[src/rtl/bit_stream_serializer.sv]
// Parallel-to-serial feeder for the pattern detector: shifts words out MSB-first, one bit per clock.
// Optional macro SER_PARITY_BIT_EN appends an even-parity bit after the LSB of each word.
module bit_stream_serializer #(
    parameter int WIDTH = 8
) (
    input  logic             clk,
    input  logic             reset,
    input  logic [WIDTH-1:0] in_data,
    input  logic             in_valid,
    output logic             in_ready,
    output logic             dout,
    output logic             dout_valid,
    output logic             dout_last,
    output logic             busy
);

    localparam int CW = $clog2(WIDTH + 2);
`ifdef SER_PARITY_BIT_EN
    localparam logic [CW-1:0] LAST = CW'(WIDTH);
`else
    localparam logic [CW-1:0] LAST = CW'(WIDTH - 1);
`endif

    typedef enum logic {IDLE, SHIFT} state_t;

    state_t           state, state_n;
    logic [WIDTH-1:0] sr, sr_n;
    logic [CW-1:0]    cnt, cnt_n;
    logic             dout_n, dv_n, dl_n;
    logic             accept;
`ifdef SER_PARITY_BIT_EN
    logic             par, par_n;
`endif

    // The last-bit cycle reopens the window so the next word follows with no gap.
    assign in_ready = ~reset & ((state == IDLE) | (cnt == LAST));
    assign accept   = in_valid & in_ready;

    always_comb begin
        state_n = state;
        sr_n    = sr;
        cnt_n   = cnt;
        dout_n  = 1'b0;
        dv_n    = 1'b0;
        dl_n    = 1'b0;
`ifdef SER_PARITY_BIT_EN
        par_n   = par;
`endif
        if (accept) begin
            state_n = SHIFT;
            sr_n    = {in_data[WIDTH-2:0], 1'b0};
            cnt_n   = '0;
            dout_n  = in_data[WIDTH-1];
            dv_n    = 1'b1;
`ifdef SER_PARITY_BIT_EN
            par_n   = ^in_data;
`endif
        end else if (state == SHIFT) begin
            if (cnt == LAST) begin
                state_n = IDLE;
                cnt_n   = '0;
            end else begin
                cnt_n  = cnt + CW'(1);
                dv_n   = 1'b1;
                dl_n   = ((cnt + CW'(1)) == LAST);
                sr_n   = sr << 1;
                dout_n = sr[WIDTH-1];
`ifdef SER_PARITY_BIT_EN
                if (cnt == LAST - CW'(1))
                    dout_n = par;
`endif
            end
        end
    end

    always_ff @(posedge clk) begin
        if (reset) begin
            state      <= IDLE;
            sr         <= '0;
            cnt        <= '0;
            dout       <= 1'b0;
            dout_valid <= 1'b0;
            dout_last  <= 1'b0;
            busy       <= 1'b0;
`ifdef SER_PARITY_BIT_EN
            par        <= 1'b0;
`endif
        end else begin
            state      <= state_n;
            sr         <= sr_n;
            cnt        <= cnt_n;
            dout       <= dout_n;
            dout_valid <= dv_n;
            dout_last  <= dl_n;
            busy       <= (state_n == SHIFT);
`ifdef SER_PARITY_BIT_EN
            par        <= par_n;
`endif
        end
    end

endmodule

[config.mk]
export PLATFORM = ihp-sg13g2
export DESIGN_NAME = bit_stream_serializer
export DESIGN_NICKNAME = d
export VERILOG_FILES = /design/src/rtl/bit_stream_serializer.sv
export SDC_FILE = /design/constraint.sdc
export NUM_CORES = 1
export LEC_CHECK = 0
export ABC_AREA = 1
export BUFFER_PORTS_ARGS = -buffer_cell sg13g2_buf_2
export CAP_MARGIN = 20
export CELL_PAD_IN_SITES_DETAIL_PLACEMENT = 0
export CELL_PAD_IN_SITES_GLOBAL_PLACEMENT = 1
export CORE_AREA = 18 18 81 84
export DETAILED_ROUTE_END_ITERATION = 8
export DIE_AREA = 0 0 99 102
export HOLD_SLACK_MARGIN = 0.1
export PLACE_DENSITY = 0.68
export SLEW_MARGIN = 10
export SYNTH_ARGS = -nofsm -noshare
export SYNTH_HDL_FRONTEND = slang
export SYNTH_SLANG_ARGS = --single-unit
[constraint.sdc]
create_clock -name clk -period 0.8 [get_ports clk]
set_input_delay 0.04 -clock clk [delete_from_list [all_inputs] [get_ports clk]]
set_output_delay 0.04 -clock clk [all_outputs]
set_load 0.01 [all_outputs]
[ihp-sg13g2_excerpts/config.mk]
# Some lines of ihp-sg13g2/config.mk
# A value set with ?= is a default, which the design's own settings replace.
export DONT_USE_CELLS += \
sg13g2_lgcp_1 \
sg13g2_sighold \
sg13g2_slgcp_1 \
sg13g2_dfrbp_2
export MIN_ROUTING_LAYER    ?= Metal2
export MAX_ROUTING_LAYER    ?= Metal5
[ihp-sg13g2_excerpts/tech.lef]
# Some lines of ihp-sg13g2/lef/sg13g2_tech.lef
LAYER Metal2
  TYPE ROUTING ;
  DIRECTION VERTICAL ;
  PITCH 0.48 ;
  WIDTH 0.20 ;
END Metal2
LAYER Metal3
  TYPE ROUTING ;
  DIRECTION HORIZONTAL ;
  PITCH 0.42 ;
  WIDTH 0.20 ;
END Metal3
LAYER Metal4
  TYPE ROUTING ;
  DIRECTION VERTICAL ;
  PITCH 0.48 ;
  WIDTH 0.20 ;
END Metal4
LAYER Metal5
  TYPE ROUTING ;
  DIRECTION HORIZONTAL ;
  PITCH 0.42 ;
  WIDTH 0.20 ;
END Metal5
# Some lines of ihp-sg13g2/lef/sg13g2_stdcell.lef
SITE CoreSite
  CLASS CORE ;
  SIZE 0.48 BY 3.78 ;
END CoreSite
[ihp-sg13g2_excerpts/setRC.tcl]
# Some lines of ihp-sg13g2/setRC.tcl
# kohm/um and pF/um, for estimates until the routed wires are extracted.
set_layer_rc -layer Metal2 -resistance 2.53519E-03 -capacitance 1.69121E-04
set_layer_rc -layer Metal3 -resistance 1.54329E-03 -capacitance 1.82832E-04
set_layer_rc -layer Metal4 -resistance 6.31424E-04 -capacitance 1.66454E-04
set_layer_rc -layer Metal5 -resistance 6.84051E-04 -capacitance 8.57431E-05
set_wire_rc -signal -resistance 2.07259E-03 -capacitance 1.73072E-04
set_wire_rc -clock -resistance 2.48603E-03 -capacitance 1.44812E-04
[ihp-sg13g2_excerpts/cells.lib]
/* An excerpt, not the whole library; the values are those that the flow read. Cells: for some kinds
   of gate, the type with the most instances after synthesis (run 1). It also covers part of the
   worst setup path after layout (run 1). Some of that path's arcs have their delay table, with only
   the index points near the path's slews and loads. Everything else is left out. */
/* ihp-sg13g2/lib/sg13g2_stdcell_typ_1p20V_25C.lib */
library (sg13g2_stdcell_typ_1p20V_25C) {
  delay_model : table_lookup;
  capacitive_load_unit (1,pf);
  leakage_power_unit : "1pW";
  time_unit : "1ns";
  voltage_unit : "1V";
  nom_temperature : 25;
  nom_voltage : 1.2;
  operating_conditions (sg13g2_stdcell_typ_1p20V_25C) {
    process : 1;
    temperature : 25;
    voltage : 1.2;
  }
  lu_table_template (TIMING_DELAY_7x7ds1) {
    variable_1 : input_net_transition;
    variable_2 : total_output_net_capacitance;
  }
  cell (sg13g2_a21oi_2) {
    area : 14.5152;
    cell_leakage_power : 228.946;
    pin (Y) {
      direction : "output";
      function : "!((A1*A2)+B1)";
      timing () {
        related_pin : "A2";
        timing_sense : negative_unate;
        timing_type : combinational;
        cell_fall (TIMING_DELAY_7x7ds1) {
          index_1 ("0.0186, 0.0966, 0.174");
          index_2 ("0.001, 0.0468");
          values ( \
            "0.0407251, 0.137925", \
            "0.0687005, 0.175312", \
            "0.0866366, 0.20758" \
          );
        }
      }
    }
    pin (A1) {
      direction : "input";
      capacitance : 0.00581304;
    }
    pin (A2) {
      direction : "input";
      capacitance : 0.00608028;
    }
    pin (B1) {
      direction : "input";
      capacitance : 0.00564011;
    }
  }
  cell (sg13g2_buf_8) {
    area : 23.5872;
    pin (X) {
      direction : "output";
      function : "A";
      timing () {
        related_pin : "A";
        timing_sense : positive_unate;
        timing_type : combinational;
        cell_rise (TIMING_DELAY_7x7ds1) {
          index_1 ("0.0186, 0.0966");
          index_2 ("0.001, 0.1872");
          values ( \
            "0.0558704, 0.128711", \
            "0.0936785, 0.167695" \
          );
        }
      }
    }
    pin (A) {
      direction : "input";
      capacitance : 0.00856578;
    }
  }
  cell (sg13g2_dfrbpq_1) {
    area : 48.9888;
    cell_leakage_power : 510.516;
    pin (Q) {
      direction : "output";
      function : "IQ";
    }
    pin (CLK) {
      direction : "input";
      capacitance : 0.00276968;
    }
    pin (D) {
      direction : "input";
      capacitance : 0.00141962;
    }
    pin (RESET_B) {
      direction : "input";
      capacitance : 0.00508666;
    }
    ff (IQ,IQN) {
      clear : "RESET_B'";
      clocked_on : "CLK";
      next_state : "D";
    }
  }
  cell (sg13g2_inv_1) {
    area : 5.4432;
    cell_leakage_power : 63.0032;
    pin (Y) {
      direction : "output";
      function : "!(A)";
    }
    pin (A) {
      direction : "input";
      capacitance : 0.00286745;
    }
  }
  cell (sg13g2_inv_2) {
    area : 7.2576;
    pin (Y) {
      direction : "output";
      function : "!(A)";
      timing () {
        related_pin : "A";
        timing_sense : negative_unate;
        timing_type : combinational;
        cell_fall (TIMING_DELAY_7x7ds1) {
          index_1 ("0.0186, 0.0966, 0.174");
          index_2 ("0.001, 0.0468");
          values ( \
            "0.0173028, 0.0716669", \
            "0.0342181, 0.117249", \
            "0.0429622, 0.15119" \
          );
        }
      }
    }
    pin (A) {
      direction : "input";
      capacitance : 0.00567488;
    }
  }
  cell (sg13g2_nand2_1) {
    area : 7.2576;
    cell_leakage_power : 81.2456;
    pin (Y) {
      direction : "output";
      function : "!(A*B)";
    }
    pin (A) {
      direction : "input";
      capacitance : 0.00288593;
    }
    pin (B) {
      direction : "input";
      capacitance : 0.00297812;
    }
  }
  cell (sg13g2_nor2_2) {
    area : 10.8864;
    pin (Y) {
      direction : "output";
      function : "!(A+B)";
      timing () {
        related_pin : "A";
        timing_sense : negative_unate;
        timing_type : combinational;
        cell_rise (TIMING_DELAY_7x7ds1) {
          index_1 ("0.0186, 0.0966");
          index_2 ("0.001, 0.0234");
          values ( \
            "0.0393946, 0.106203", \
            "0.0627281, 0.136898" \
          );
        }
      }
    }
    pin (A) {
      direction : "input";
      capacitance : 0.00580332;
    }
    pin (B) {
      direction : "input";
      capacitance : 0.00560432;
    }
  }
  cell (sg13g2_nor2b_1) {
    area : 9.072;
    cell_leakage_power : 130.258;
    pin (Y) {
      direction : "output";
      function : "!(A+!B_N)";
    }
    pin (A) {
      direction : "input";
      capacitance : 0.00292348;
    }
    pin (B_N) {
      direction : "input";
      capacitance : 0.00226593;
    }
  }
}
# After elaboration in Yosys (flattened, before gate mapping)
# Index checks and enable logic that the tools add are counted.
[classes]
add_sub_neg = 1
n_eq_ne = 3
mux = 10
bitwise = 5
n_reduce_logical = 4
[ops]
columns = ["operator", "count"]
rows = [
  ["8-bit two-way mux", 3],
  ["4-bit by 3-bit == test with 1-bit output, second input constant", 2],
  ["1-bit two-way mux", 6],
  ["4-bit by 1-bit adder with 4-bit output, second input constant", 1],
  ["4-bit two-way mux", 1],
  ["4-bit OR reduction", 1],
  ["1-bit bitwise AND", 2],
  ["2-bit inequality test, second input constant", 1],
  ["1-bit inverter", 2],
  ["2-bit AND reduction", 1],
  ["2-bit nonzero test", 1],
  ["2-bit OR reduction", 1],
  ["1-bit bitwise OR", 1],
]
[totals]
reg_bits = 14
inputBits = 11
out_inout_bits = 5
wordCells = 28

# Longest topological paths before layout
# Gate-level depths: netlist (run 1).
[depth]
depth_word = 6
ltp_mapped = 8
mapped_depth_nobuf = 8

# Worst setup path before layout (run 1)
# OpenSTA, ideal clock, no wires.
[synth_timing]
kind = "register to register"
start = "register state"
end = "register cnt[0]"
setup_ns = 0.132
t_arrival_ns = 0.674
t_required_ns = 0.668
setup_slack_ns = -0.006
path_stages_with_launch = 6
n_path_buf = 1
synth_period_minus_slack_ns = 0.806
cell_sequence = "dfrbpq_1 -> inv_1 -> a21oi_2 -> buf_4 -> o21ai_1 -> nor3_1"
[synth_via]
elab_chain_cells = 5
[synth_rtl]
columns = ["element", "line", "rtl"]
rows = [
  ["from (decl)", "26", "state_t state, state_n;"],
  ["from (signal assigned)", "89", "state <= state_n;"],
  ["1-bit inverter (no source line)", "--", ""],
  ["1-bit bitwise OR", "36", "assign in_ready = ~reset & ((state == IDLE) | (cnt == LAST));"],
  ["1-bit bitwise AND", "36", ""],
  ["1-bit bitwise AND", "37", "assign accept = in_valid & in_ready;"],
  ["2-bit OR reduction (no source line)", "--", ""],
  ["to (signal assigned)", "91", "cnt <= cnt_n;"],
  ["to (decl)", "28", "logic [CW-1:0] cnt, cnt_n;"],
]
# Parallel ways exist; a longest one is shown, timed or not.
# A chain may end at the register's enable or synchronous reset.

# Final worst setup path (run 1)
[layout_timing]
start = "register cnt[2]"
end = "register sr[5]"
[layout_via]
elab_chain_cells = 6
word_cells_on_any_way = 8
cone_classes = "2 x eq/ne; 1 x mux; 3 x bitwise; 2 x reduce/logical"
[layout_rtl]
columns = ["element", "line", "rtl"]
rows = [
  ["4-bit by 3-bit == test with 1-bit output *", "36, 59", ""],
  ["1-bit bitwise OR", "36", ""],
  ["1-bit bitwise AND", "36", ""],
  ["1-bit bitwise AND", "37", ""],
  ["2-bit inequality test (no source line) or 2-bit nonzero test (tied branches)", "--", ""],
  ["2-bit AND reduction (no source line)", "--", ""],
  ["to (signal assigned)", "90", "sr <= sr_n;"],
  ["to (decl)", "27", "logic [WIDTH-1:0] sr, sr_n;"],
]
# Mark *: on every way between the ends. The rest lies on a longest branch, timed or not.

# The excerpt's cells in the synthesized netlist (run 1)
[synth_cells_by_type]
columns = ["lib_cell", "count", "area_um2"]
rows = [
  ["nand2_1", 25, 181.4],
  ["dfrbpq_1", 14, 685.8],
  ["nor2b_1", 12, 108.9],
  ["inv_1", 6, 32.7],
  ["a21oi_2", 2, 29.0],
  ["nor2_2", 1, 10.9],
  ["inv_2", 1, 7.3],
  ["types not in the excerpt (12)", 28, 264.9],
  ["total", 89, 1320.9],
]

# Slew, load and delay along the final worst setup path (run 1)
# With extracted wires. A load is pins plus wire; the timer also models wire resistance, so a delay can differ from the table's value at that load.
[layout_launch]
kind = "register to register"
launch_clock_arrival_ns = 0.1769
[layout_arcs]
columns = ["lib_cell", "arc", "edges", "wire_delay_in_ns", "in_slew_ns", "load_pF", "arc_delay_ns"]
rows = [
  ["dfrbpq_2", "CLK->Q", "rise->rise", 0.0000, 0.0820, 0.0089, 0.2104],
  ["inv_2", "A->Y", "rise->fall", 0.0000, 0.0329, 0.0096, 0.0316],
  ["nor2_2", "A->Y", "fall->rise", 0.0001, 0.0224, 0.0190, 0.0944],
  ["a21oi_2", "A2->Y", "rise->fall", 0.0003, 0.0953, 0.0163, 0.1037],
  ["a21oi_2", "B1->Y", "fall->rise", 0.0001, 0.0696, 0.0107, 0.0875],
  ["buf_8", "A->X", "rise->rise", 0.0001, 0.0749, 0.0508, 0.1026],
  ["nand2_2", "B->Y", "rise->fall", 0.0008, 0.0392, 0.0049, 0.0486],
  ["nor2b_2", "B_N->Y", "fall->fall", 0.0000, 0.0338, 0.0035, 0.0805],
  ["nor2b_1", "A->Y", "fall->rise", 0.0000, 0.0238, 0.0025, 0.0458],
]
[layout_capture]
t_arrival_ns = 0.9833
t_required_ns = 0.8613
setup_slack_ns = -0.1220

==> results of run 1 <==
routing by layer:
| metal | vias to the layer above | global-route usage | wire (µm) |
|---|---|---|---|
| Metal1 | 389 | - | - |
| Metal3 | 12 | 0.0561 | 1030 |
| Metal4 | 0 | 0 | 50 |
| Metal5 | - | 0 | 0 |
| Metal2 | 286 | 0.0940 | 1320 |
synthesized netlist by cell type:
cell type  number
nand2_1        25
dfrbpq_1       14
nor2b_1        12
inv_1           6
nand4_1         6
nor2_1          6
nor3_1          6
a21oi_1         2
a21oi_2         2
buf_1           1
buf_2           1
buf_4           1
inv_2           1
nand2_2         1
nand3_1         1
nor2_2          1
nor3_2          1
o21ai_1         1
tiehi           1
path summary, 6_finish.rpt:
path                             from                  to  slack, ns  cells past startpoint
setup reg to reg  cnt[2]$_SDFFE_PP0P_  sr[5]$_SDFFE_PP0P_      -0.12                      8
hold reg to reg    sr[1]$_SDFFE_PP0P_  sr[1]$_SDFFE_PP0P_       0.32                      2
setup / recovery  cnt[2]$_SDFFE_PP0P_  sr[5]$_SDFFE_PP0P_      -0.12                      8
hold / removal             in_data[4]  sr[5]$_SDFFE_PP0P_       0.12                      5
stage by stage:
step / std cells / hold slack, ns / total power [µW] / area (µm²)
detailed placement: 130 / 0.225 / 1120 / 1650
global route: 143 / 0.121 / 1430 / 1860
CTS: 141 / 0.105 / 1360 / 1780
global placement: 130 / 0.220 / 1120 / 1650
finish: 143 / 0.124 / 1370 / 1860
floorplan: 102 / 0.0927 / 1070 / 1420
worst register-to-register path, stage delays in order (launching register included):
cell and delay, ns:
dfrbpq_2 0.21, inv_2 0.03, nor2_2 0.09, a21oi_2 0.10, a21oi_2 0.09, buf_8 0.10
nand2_2 0.05, nor2b_2 0.08, nor2b_1 0.05
cell families after synthesis:
family / Yosys count / share of synthesized area
AO/OA/AOI/OAI: 5 / 0.0426
buffers and inverters: 10 / 0.0536
flip-flops: 14 / 0.519
other: 1 / 0.00549
AND/OR/NAND/NOR: 59 / 0.379
sequential cells by signal (all words and copies together) (netlist names):
signal / cells
dout_last: 1
state: 1
dout: 1
sr: 7
cnt: 4
layout make-up:
cell class / count / area share
repair buffers: 40 / 0.200
tie cells: 14 / 0.0546
inverters: 7 / 0.0224
multi-input cells: 64 / 0.332
flip-flops and latches: 14 / 0.372
clock buffers: 4 / 0.0185
repair_timing:
item | in CTS | in global routing
gates resized for setup | 6 | 13
endpoints found under the hold margin | 2 | 1
setup buffers | 5 | 3
setup endpoints to repair | 14 | 15
pin swaps | 4 | 5
hold buffers | 2 | 1
cell usage in the layout (no fill, tap or decap):
cell | synthesis | layout
a21oi_1 | 2 | 2
nand2_1 | 25 | 18
dfrbpq_2 | 0 | 4
buf_8 | 0 | 1
buf_4 | 1 | 1
inv_2 | 1 | 2
nor2b_1 | 12 | 9
nor3_1 | 6 | 3
nand2_2 | 1 | 8
nor2_2 | 1 | 2
buf_2 | 1 | 20
nand3_1 | 1 | 1
dlygate4sd3_1 | 0 | 3
tiehi | 1 | 14
nor3_2 | 1 | 4
o21ai_1 | 1 | 1
nor2_1 | 6 | 5
dfrbpq_1 | 14 | 10
nand4_1 | 6 | 6
a21oi_2 | 2 | 2
nor2b_2 | 0 | 3
buf_1 | 1 | 19
inv_1 | 6 | 5
power by group through the flow:
| stage | logic (µW) | clock network, µW | registers, µW |
|---|---|---|---|
| final | 160 | 231 | 978 |
| after floorplan | 69.5 | 0 | 996 |
| after CTS | 140 | 247 | 973 |
| after global placement | 122 | 0 | 996 |
| after global routing | 177 | 273 | 975 |
| after detailed placement | 123 | 0 | 996 |
==> results.sh, run 1 <==
export IMPL_pre_cts_slack_ns=-0.0952
export IMPL_ys_ff_latch=14
export IMPL_fill_cells=254
export IMPL_die_w_um=99
export IMPL_pwr_share_seq=0.714
export IMPL_finalWorstSetupSlack_ns=-0.122
export IMPL_initial_core_util=0.329
export IMPL_max_freq_ghz=1.08
export IMPL_ctsHtreeMaxLevel=1
export IMPL_final_max_slew_viol_count=0
export IMPL_viasPerCell=4.80
export IMPL_start_kind="register"
export IMPL_drc=0
export IMPL_cap_violations=0
export IMPL_leakage_uw=0.141
export IMPL_routed_via_count=687
export IMPL_synth_avg_cell_area_um2=14.8
export IMPL_wl_per_cell_um=16.8
export IMPL_vdd_drop_max_mv=9.33
export IMPL_cts_root_buffer="buf_2"
export IMPL_grt_overflow_total=0
export IMPL_drt_pass1_iterations=4
export IMPL_ios=16
export IMPL_grt_util_all_layers=0.0366
export IMPL_p_comb_frac=0.117
export IMPL_cts_sinks=14
export IMPL_yosysUniqueCellTypes=19
export IMPL_cpPeakStageDelay_ns=0.21
export IMPL_seq_area_um2=693
export IMPL_synth_area_top_cells="dfrbpq_1, nand2_1, nor2b_1, nand4_1, nor3_1"
export IMPL_nets=155
export IMPL_grt_pass1_wl_mm=4.13
export IMPL_path_delay_family="simple AND/OR/NAND/NOR gates"
export IMPL_syn_cell_area_um2=1320
export IMPL_worst_ep_arrival_time_ns=0.98
export IMPL_die_area_um2=10100
export IMPL_setup_tns_ns=-1.27
export IMPL_path_class="reg2reg"
export IMPL_grt_max_degree=9
export IMPL_drive_above_1_share=0.329
export IMPL_drtAntennaViolNets=0
export IMPL_core_um2=4010
export IMPL_crit_buf_inv=2
export IMPL_rows=17
export IMPL_switchingPower_uw=232
export IMPL_tightest_slew_ns=0.189
export IMPL_final_min_clock_period_ns=0.922
export IMPL_outcome="finished, violations left"
export IMPL_clk_path_buf_depth=2
export IMPL_synth_area_leader_cell="dfrbpq_1"
export IMPL_violations="negative setup slack"
export IMPL_ys_warn_count=1
export IMPL_drv_fanout=0
export IMPL_drt_wl_total_mm=2.40
export IMPL_cp_max_fo=8
export IMPL_synth_top_area_frac=0.519
export IMPL_hp_class="in2reg"
export IMPL_clkPwrFrac=0.169
export IMPL_p_per_area_nw_per_um2=735
export IMPL_fp_dieH_um=102
export IMPL_clock_latency_ns=0.18
export IMPL_cts_buffers_inserted=3
export IMPL_setup_viol=14
export IMPL_cp_end_kind="register"
export IMPL_max_slew_margin_rel=0.925
export IMPL_port_buffers=15
export IMPL_slowest_stage="dfrbpq_2"
export IMPL_yosysSeqAreaShare=0.519
export IMPL_nWellTaps=0
export IMPL_grt_pass1_vias=730
export IMPL_cp_data_required_time_ns=0.86
export IMPL_area_growth_pct=40.9
export IMPL_p_int_uw=1140
export IMPL_crit_chain="inv_2 > nor2_2 > a21oi_2 > a21oi_2 > buf_8 > nand2_2 > nor2b_2 > nor2b_1"
export IMPL_path_common_cell="a21oi_2"
export IMPL_dr_first_iter_drc_count=51
export IMPL_n_antenna_cell=0
export IMPL_hpwl_mm=1.83
export IMPL_finalCritPeriodShare=1.15
export IMPL_synth_cells=89
export IMPL_clk_pin_slew_worst_paths_ns=0.08
export IMPL_place_gp_congestion=0.473
export IMPL_utilization=0.464
export IMPL_hold_viol_final=0
export IMPL_switching_share=0.169
export IMPL_antenna_found_initial=0
export IMPL_cts_tree="built"
export IMPL_rsz0062_at_grt="true"
export IMPL_fin_skew_ns=0.00483
export IMPL_multiInputGateArea_um2=619
(Power assumes the default switching activity.)
==> inputs of run 2 (changes only) <==
==> constraint.sdc (replaced) <==
create_clock -name clk -period 0.8 [get_ports clk]
set_input_delay 0 -clock clk [delete_from_list [all_inputs] [get_ports clk]]
set_output_delay 0 -clock clk [all_outputs]
set_load 0.01 [all_outputs]
==> run 2 against run 1 <==
Effect of this change:
- the flow still finishes with violations (negative setup slack)
- cell count up 3.5%
- register-to-register slack is essentially flat
- die area unchanged
- worst setup slack got worse by 0.0027 ns
- first-iteration DRC count is 16% lower
- flip-flop and latch count did not move
- final area increased by 6.2%
- critical path depth unchanged
- sequential power is essentially flat
- core utilization up 2.9 points
- sequential share of layout area is 2.3 points lower
- clock-buffer cell count did not move
- critical endpoint is now sr[2]$_SDFFE_PP0P_
==> results.sh, run 2 (synthesis gave the netlist of run 1 again) <==
export IMPL_port_buffers=15
export IMPL_dr_first_iter_drc_count=43
export IMPL_cts_buffers_inserted=3
export IMPL_crit_chain="inv_2 > nor2_2 > a21oi_2 > a21oi_2 > buf_8 > nand2_2 > nor2b_2 > nor2b_1"
export IMPL_largest_register_ffs=7
export IMPL_cp_data_required_time_ns=0.86
export IMPL_clock_latency_ns=0.18
export IMPL_n_antenna_cell=0
export IMPL_drive_above_1_share=0.318
export IMPL_hp_class="in2reg"
export IMPL_antenna_found_initial=0
export IMPL_core_um2=4010
export IMPL_grt_pass1_wl_mm=4.09
export IMPL_rsz0062_at_grt="true"
export IMPL_setup_viol=14
export IMPL_die_area_um2=10100
export IMPL_vdd_drop_max_mv=3.67
export IMPL_pre_cts_slack_ns=-0.0942
export IMPL_p_int_uw=1160
export IMPL_top_register="sr"
export IMPL_worst_ep_arrival_time_ns=0.98
export IMPL_switching_share=0.169
export IMPL_cp_max_fo=8
export IMPL_switchingPower_uw=236
export IMPL_place_area_um2=1650
export IMPL_utilization=0.493
export IMPL_layout_common_cells="buf_2, nand2_1, buf_1"
export IMPL_cp_end_kind="register"
export IMPL_power_total_uw=1400
export IMPL_max_freq_ghz=1.08
export IMPL_drt_wl_total_mm=2.60
export IMPL_top_regs="sr: 7 flops, cnt: 4 flops"
export IMPL_grt_overflow_total=0
export IMPL_layout_commonest_cell="buf_2"
export IMPL_drt_pass1_iterations=4
export IMPL_cap_violations=0
export IMPL_path_class="reg2reg"
export IMPL_slowest_stage="dfrbpq_2"
export IMPL_p_per_area_nw_per_um2=707
export IMPL_stdcell_area_um2=1980
export IMPL_ios=16
export IMPL_fin_skew_ns=0.0122
export IMPL_outcome="finished, violations left"
export IMPL_drv_fanout=0
export IMPL_violations="negative setup slack"
export IMPL_drc=0
export IMPL_cpPeakStageDelay_ns=0.21
export IMPL_nWellTaps=0
export IMPL_max_slew_margin_rel=0.921
export IMPL_drtAntennaViolNets=0
export IMPL_routed_via_count=685
export IMPL_ctsHtreeMaxLevel=1
export IMPL_cts_sinks=14
export IMPL_rows=17
export IMPL_clk_path_buf_depth=2
export IMPL_finalWorstSetupSlack_ns=-0.125
export IMPL_cts_tree="built"
export IMPL_area_growth_pct=49.7
export IMPL_path_common_cell="a21oi_2"
export IMPL_finalCritPeriodShare=1.16
export IMPL_nets=160
export IMPL_fp_dieH_um=102
export IMPL_tightest_slew_ns=0.198
export IMPL_place_gp_congestion=0.473
export IMPL_clk_pin_slew_worst_paths_ns=0.09
export IMPL_leakage_uw=0.138
export IMPL_p_comb_frac=0.136
export IMPL_final_min_clock_period_ns=0.925
export IMPL_clkPwrFrac=0.165
export IMPL_cts_root_buffer="buf_2"
export IMPL_wl_per_cell_um=17.5
export IMPL_start_kind="register"
export IMPL_initial_core_util=0.329
export IMPL_pwr_share_seq=0.699
export IMPL_die_w_um=99
export IMPL_setup_tns_ns=-1.38
export IMPL_viasPerCell=4.63
export IMPL_hpwl_mm=1.83
export IMPL_grt_max_degree=9
export IMPL_grt_pass1_vias=709
export IMPL_grt_util_all_layers=0.0378
export IMPL_final_max_slew_viol_count=0
export IMPL_hold_viol_final=0
## run 2: changes by cell type in the layout (fill, tap and decap cells not counted), sizes merged
cell,before,now
buf,41,40
dlygate4sd3,3,9
## run 2: critical path: cells and delay by family (launching register included)
family	cells	cell delay [ns]
flip-flops	1	0.21
AO/OA/AOI/OAI	2	0.20
buffers and inverters	2	0.13
AND/OR/NAND/NOR	4	0.26
## run 2: cell type report
class | instances | area [µm²]
Fill cell | 241 | 2030
Sequential cell | 14 | 691
Multi-Input combinational cell | 64 | 619
Timing Repair Buffer | 45 | 490
Tie cell | 14 | 102
Inverter | 7 | 41.7
Clock buffer | 4 | 34.5
## run 2: what timing repair did
| action | 4_1_cts | 5_1_grt |
|---|---|---|
| setup endpoints to repair | 14 | 14 |
| setup buffers | 4 | 4 |
| resized for setup | 7 | 13 |
| gates cloned | 0 | 0 |
| endpoints found under the hold margin | 10 | 0 |
| pin swaps | 3 | 6 |
| hold buffers | 9 | 0 |
## run 2: final timing paths
path	cells past startpoint	slack, ns	startpoint	to
setup / recovery	8	-0.12	cnt[2]$_SDFFE_PP0P_	sr[2]$_SDFFE_PP0P_
hold / removal	5	0.14	in_valid	sr[3]$_SDFFE_PP0P_
setup reg to reg	8	-0.12	cnt[2]$_SDFFE_PP0P_	sr[2]$_SDFFE_PP0P_
hold reg to reg	2	0.32	sr[1]$_SDFFE_PP0P_	sr[1]$_SDFFE_PP0P_
## run 2: power groups by stage
stage	combinational [µW]	sequential (µW)	clock (µW)
after CTS	161	974	245
after floorplan	69.5	996	0
after global placement	123	996	0
after detailed placement	125	996	0
final	190	977	231
after global routing	207	975	268
## run 2: per-layer routing
metal	vias up	global-route usage	routed length, µm
Metal5	-	0	0
Metal4	0	0.000940	97
Metal3	14	0.0550	1030
Metal2	271	0.0997	1470
Metal1	400	-	-
## run 2: metrics by stage
step | hold WS [ns] | std cells
6_report | 0.139 | 148
5_1_grt | 0.158 | 148
4_1_cts | 0.130 | 146
3_5_place_dp | 0.180 | 129
3_3_place_gp | 0.179 | 129
2_1_floorplan | 0.0376 | 102
==> inputs of run 3 (changes only) <==
- ABC_AREA: 1 -> default
- BUFFER_PORTS_ARGS: -buffer_cell sg13g2_buf_2 -> default
- DONT_BUFFER_PORTS: default -> 1
- PLACE_DENSITY: 0.68 -> 0.62
==> run 3 against run 2 <==
Effect of this change:
- sequential power grew 1%
- combinational power shrank 6%
- sequential share of layout area grew 2.7 points
- critical path depth shrank 4
- core utilization shrank 3.6 points
- global-route usage shrank 0.38 points
- the flow now finishes without violations
- first-iteration DRC count shrank 7.0%
==> results.sh, run 3 <==
export IMPL_outcome="finished, final reports clean"
export IMPL_p_int_uw=1170
export IMPL_drv_fanout=0
export IMPL_wl_per_cell_um=20.2
export IMPL_largest_register_ffs=7
export IMPL_rsz0062_at_grt="true"
export IMPL_final_max_slew_viol_count=0
export IMPL_ios=16
export IMPL_drc=0
export IMPL_grt_util_all_layers=0.0340
export IMPL_cap_violations=0
export IMPL_dr_wl_metal3_mm=1.06
export IMPL_port_buffers=0
export IMPL_worst_ep_arrival_time_ns=0.77
export IMPL_synth_ff_type="dfrbpq_1"
export IMPL_endpoint="in_ready"
export IMPL_clk_pin_slew_worst_paths_ns=0.08
export IMPL_grt_overflow_total=0
export IMPL_yosysSeqAreaShare=0.499
export IMPL_hold_viol_final=0
export IMPL_core_um2=4010
export IMPL_crit_chain="nor2b_2 > a21oi_2 > buf_8 > nor2_2"
export IMPL_switchingPower_uw=223
export IMPL_rows=17
export IMPL_cp_max_fo=5
export IMPL_r2r_end="sr[5]$_SDFFE_PP0P_"
export IMPL_place_gp_congestion=0.450
export IMPL_route_metal4_wl_um=38
export IMPL_die_w_um=99
export IMPL_min_path_cells=3
export IMPL_cp_end_kind="output pin"
export IMPL_nets=131
export IMPL_yosysUniqueCellTypes=23
export IMPL_max_freq_ghz=1.29
export IMPL_r2r_start="cnt[0]$_SDFFE_PP0P_"
export IMPL_synthTopCellsByCount="dfrbpq_1, a21oi_1"
export IMPL_cp_data_required_time_ns=0.80
export IMPL_cts_root_buffer="buf_2"
export IMPL_ys_ff_latch=14
export IMPL_nWellTaps=0
export IMPL_vdd_drop_max_mv=6.06
export IMPL_power_total_uw=1400
export IMPL_tightest_slew_ns=0.117
export IMPL_area_growth_pct=33.4
export IMPL_path_class="reg2out"
export IMPL_viasPerCell=5.03
export IMPL_switching_share=0.160
export IMPL_dr_first_iter_drc_count=40
export IMPL_top_regs="sr: 7 flops, cnt: 4 flops"
export IMPL_drt_wl_total_mm=2.40
export IMPL_drt_pass1_iterations=3
export IMPL_n_antenna_cell=0
export IMPL_wirelength_metal2_mm=1.30
export IMPL_slowest_stage="dfrbpq_2"
export IMPL_cts_sinks=14
export IMPL_start_kind="register"
export IMPL_setup_viol=0
export IMPL_initial_core_util=0.343
export IMPL_final_min_clock_period_ns=0.773
export IMPL_ys_warn_count=1
export IMPL_die_area_um2=10100
export IMPL_cts_buffers_inserted=3
export IMPL_finalCritPeriodShare=0.966
export IMPL_hp_class="in2reg"
export IMPL_antenna_found_initial=0
export IMPL_clk_path_buf_depth=2
export IMPL_synth_area_leader_cell="dfrbpq_1"
export IMPL_cpPeakStageDelay_ns=0.21
export IMPL_grt_pass1_vias=616
export IMPL_fin_skew_ns=0.00747
export IMPL_clock_latency_ns=0.18
export IMPL_clkPwrFrac=0.165
export IMPL_utilization=0.457
export IMPL_ctsHtreeMaxLevel=1
export IMPL_hold_path_startpoint="reset"
export IMPL_worst_r2r_setup_slack_ns=0.03
export IMPL_synth_top_area_frac=0.499
export IMPL_yosysMostFrequentCell="dfrbpq_1"
export IMPL_top_register="sr"
export IMPL_grt_max_degree=19
export IMPL_pwr_share_seq=0.707
export IMPL_synth_cells=81
export IMPL_synth_area_top_cells="dfrbpq_1, mux2_1, a21oi_1, nand2b_1, nor2b_1"
export IMPL_cts_tree="built"
export IMPL_drive_above_1_share=0.151
export IMPL_drtAntennaViolNets=0
export IMPL_fp_dieH_um=102
export IMPL_synth_avg_cell_area_um2=17.0
export IMPL_p_per_area_nw_per_um2=762
export IMPL_p_comb_frac=0.129
export IMPL_layout_commonest_cell="tiehi"
export IMPL_leakage_uw=0.145
export IMPL_layout_common_cells="tiehi, dfrbpq_1, a21oi_1"
export IMPL_r2r_cells=4
export IMPL_syn_cell_area_um2=1370
export IMPL_max_slew_margin_rel=0.953
export IMPL_crit_path_start="cnt[2]$_SDFFE_PP0P_"
export IMPL_grt_pass1_wl_mm=3.61
export IMPL_routed_via_count=598
export IMPL_hpwl_mm=1.58
-- run 3: worst min path at each step --
stage,end,slack (ns)
3_3_place_gp,in_ready,0.06
3_5_place_dp,in_ready,0.06
5_1_grt,dout$_SDFF_PP0_,0.21
6_report,dout$_SDFF_PP0_,0.21
2_1_floorplan,sr[1]$_SDFFE_PP0P_,0.16
4_1_cts,cnt[3]$_SDFFE_PP0P_,0.31
-- run 3: power by group through the flow --
stage / Combinational [µW] / Sequential (µW) / Clock, µW
finish: 179 / 987 / 230
global route: 197 / 984 / 269
CTS: 164 / 984 / 243
detailed placement: 114 / 1010 / 0
global placement: 114 / 1010 / 0
floorplan: 93.7 / 1010 / 0
-- run 3: cell families (layout without fill, tap and decap cells) --
logic type / after synthesis / in the layout / share of synthesized area
and+or+nand+nor: 35 / 35 / 0.225
AOI/OAI and AO/OA: 15 / 15 / 0.110
DFF: 14 / 14 / 0.499
muxes: 8 / 8 / 0.106
buffers and inverters: 7 / 32 / 0.0449
other: 1 / 14 / 0.00528
xor gates and xnor gates: 1 / 1 / 0.0106
-- run 3: stage by stage --
stage | area [µm²] | hold slack [ns] | cells | setup TNS [ns] | setup slack (ns)
final | 1830 | 0.210 | 119 | 0 | 0.0269
after global routing | 1830 | 0.213 | 119 | -0.0949 | -0.0421
after CTS | 1750 | 0.310 | 113 | 0 | 0.0000748
after detailed placement | 1510 | 0.0554 | 97 | 0 | 0.0371
after global placement | 1510 | 0.0572 | 97 | 0 | 0.0383
after floorplan | 1470 | 0.162 | 94 | 0 | 0.0216
-- run 3: area by class of cell --
type / count / area [µm²]
sequential: 14 / 689
timing repair buffer: 25 / 359
tie: 14 / 102
inverter: 3 / 18.1
multi-input combinational: 59 / 630
clock buffer: 4 / 34.5
fill: 247 / 2180
-- run 3: timing repair --
item / in CTS / in global routing
resized for setup: 1 / 13
hold buffers: 12 / 0
pin swaps: 1 / 2
setup buffers: 0 / 2
setup endpoints to repair: 1 / 10
hold endpoints to repair: 15 / 0
-- run 3: worst max-delay path, delay by kind of cell (launching register included) --
family,cells,cell delay (ns)
compound gates,1,0.10
buf+inv,1,0.11
flops,1,0.21
simple gates,2,0.19
-- run 3: routing by layer --
metal | GRT usage | part of all wire | vias up
Metal5 | 0 | 0 | -
Metal4 | 0 | 0.016 | 0
Metal3 | 0.0531 | 0.44 | 4
Metal2 | 0.0860 | 0.54 | 252
Metal1 | - | - | 342
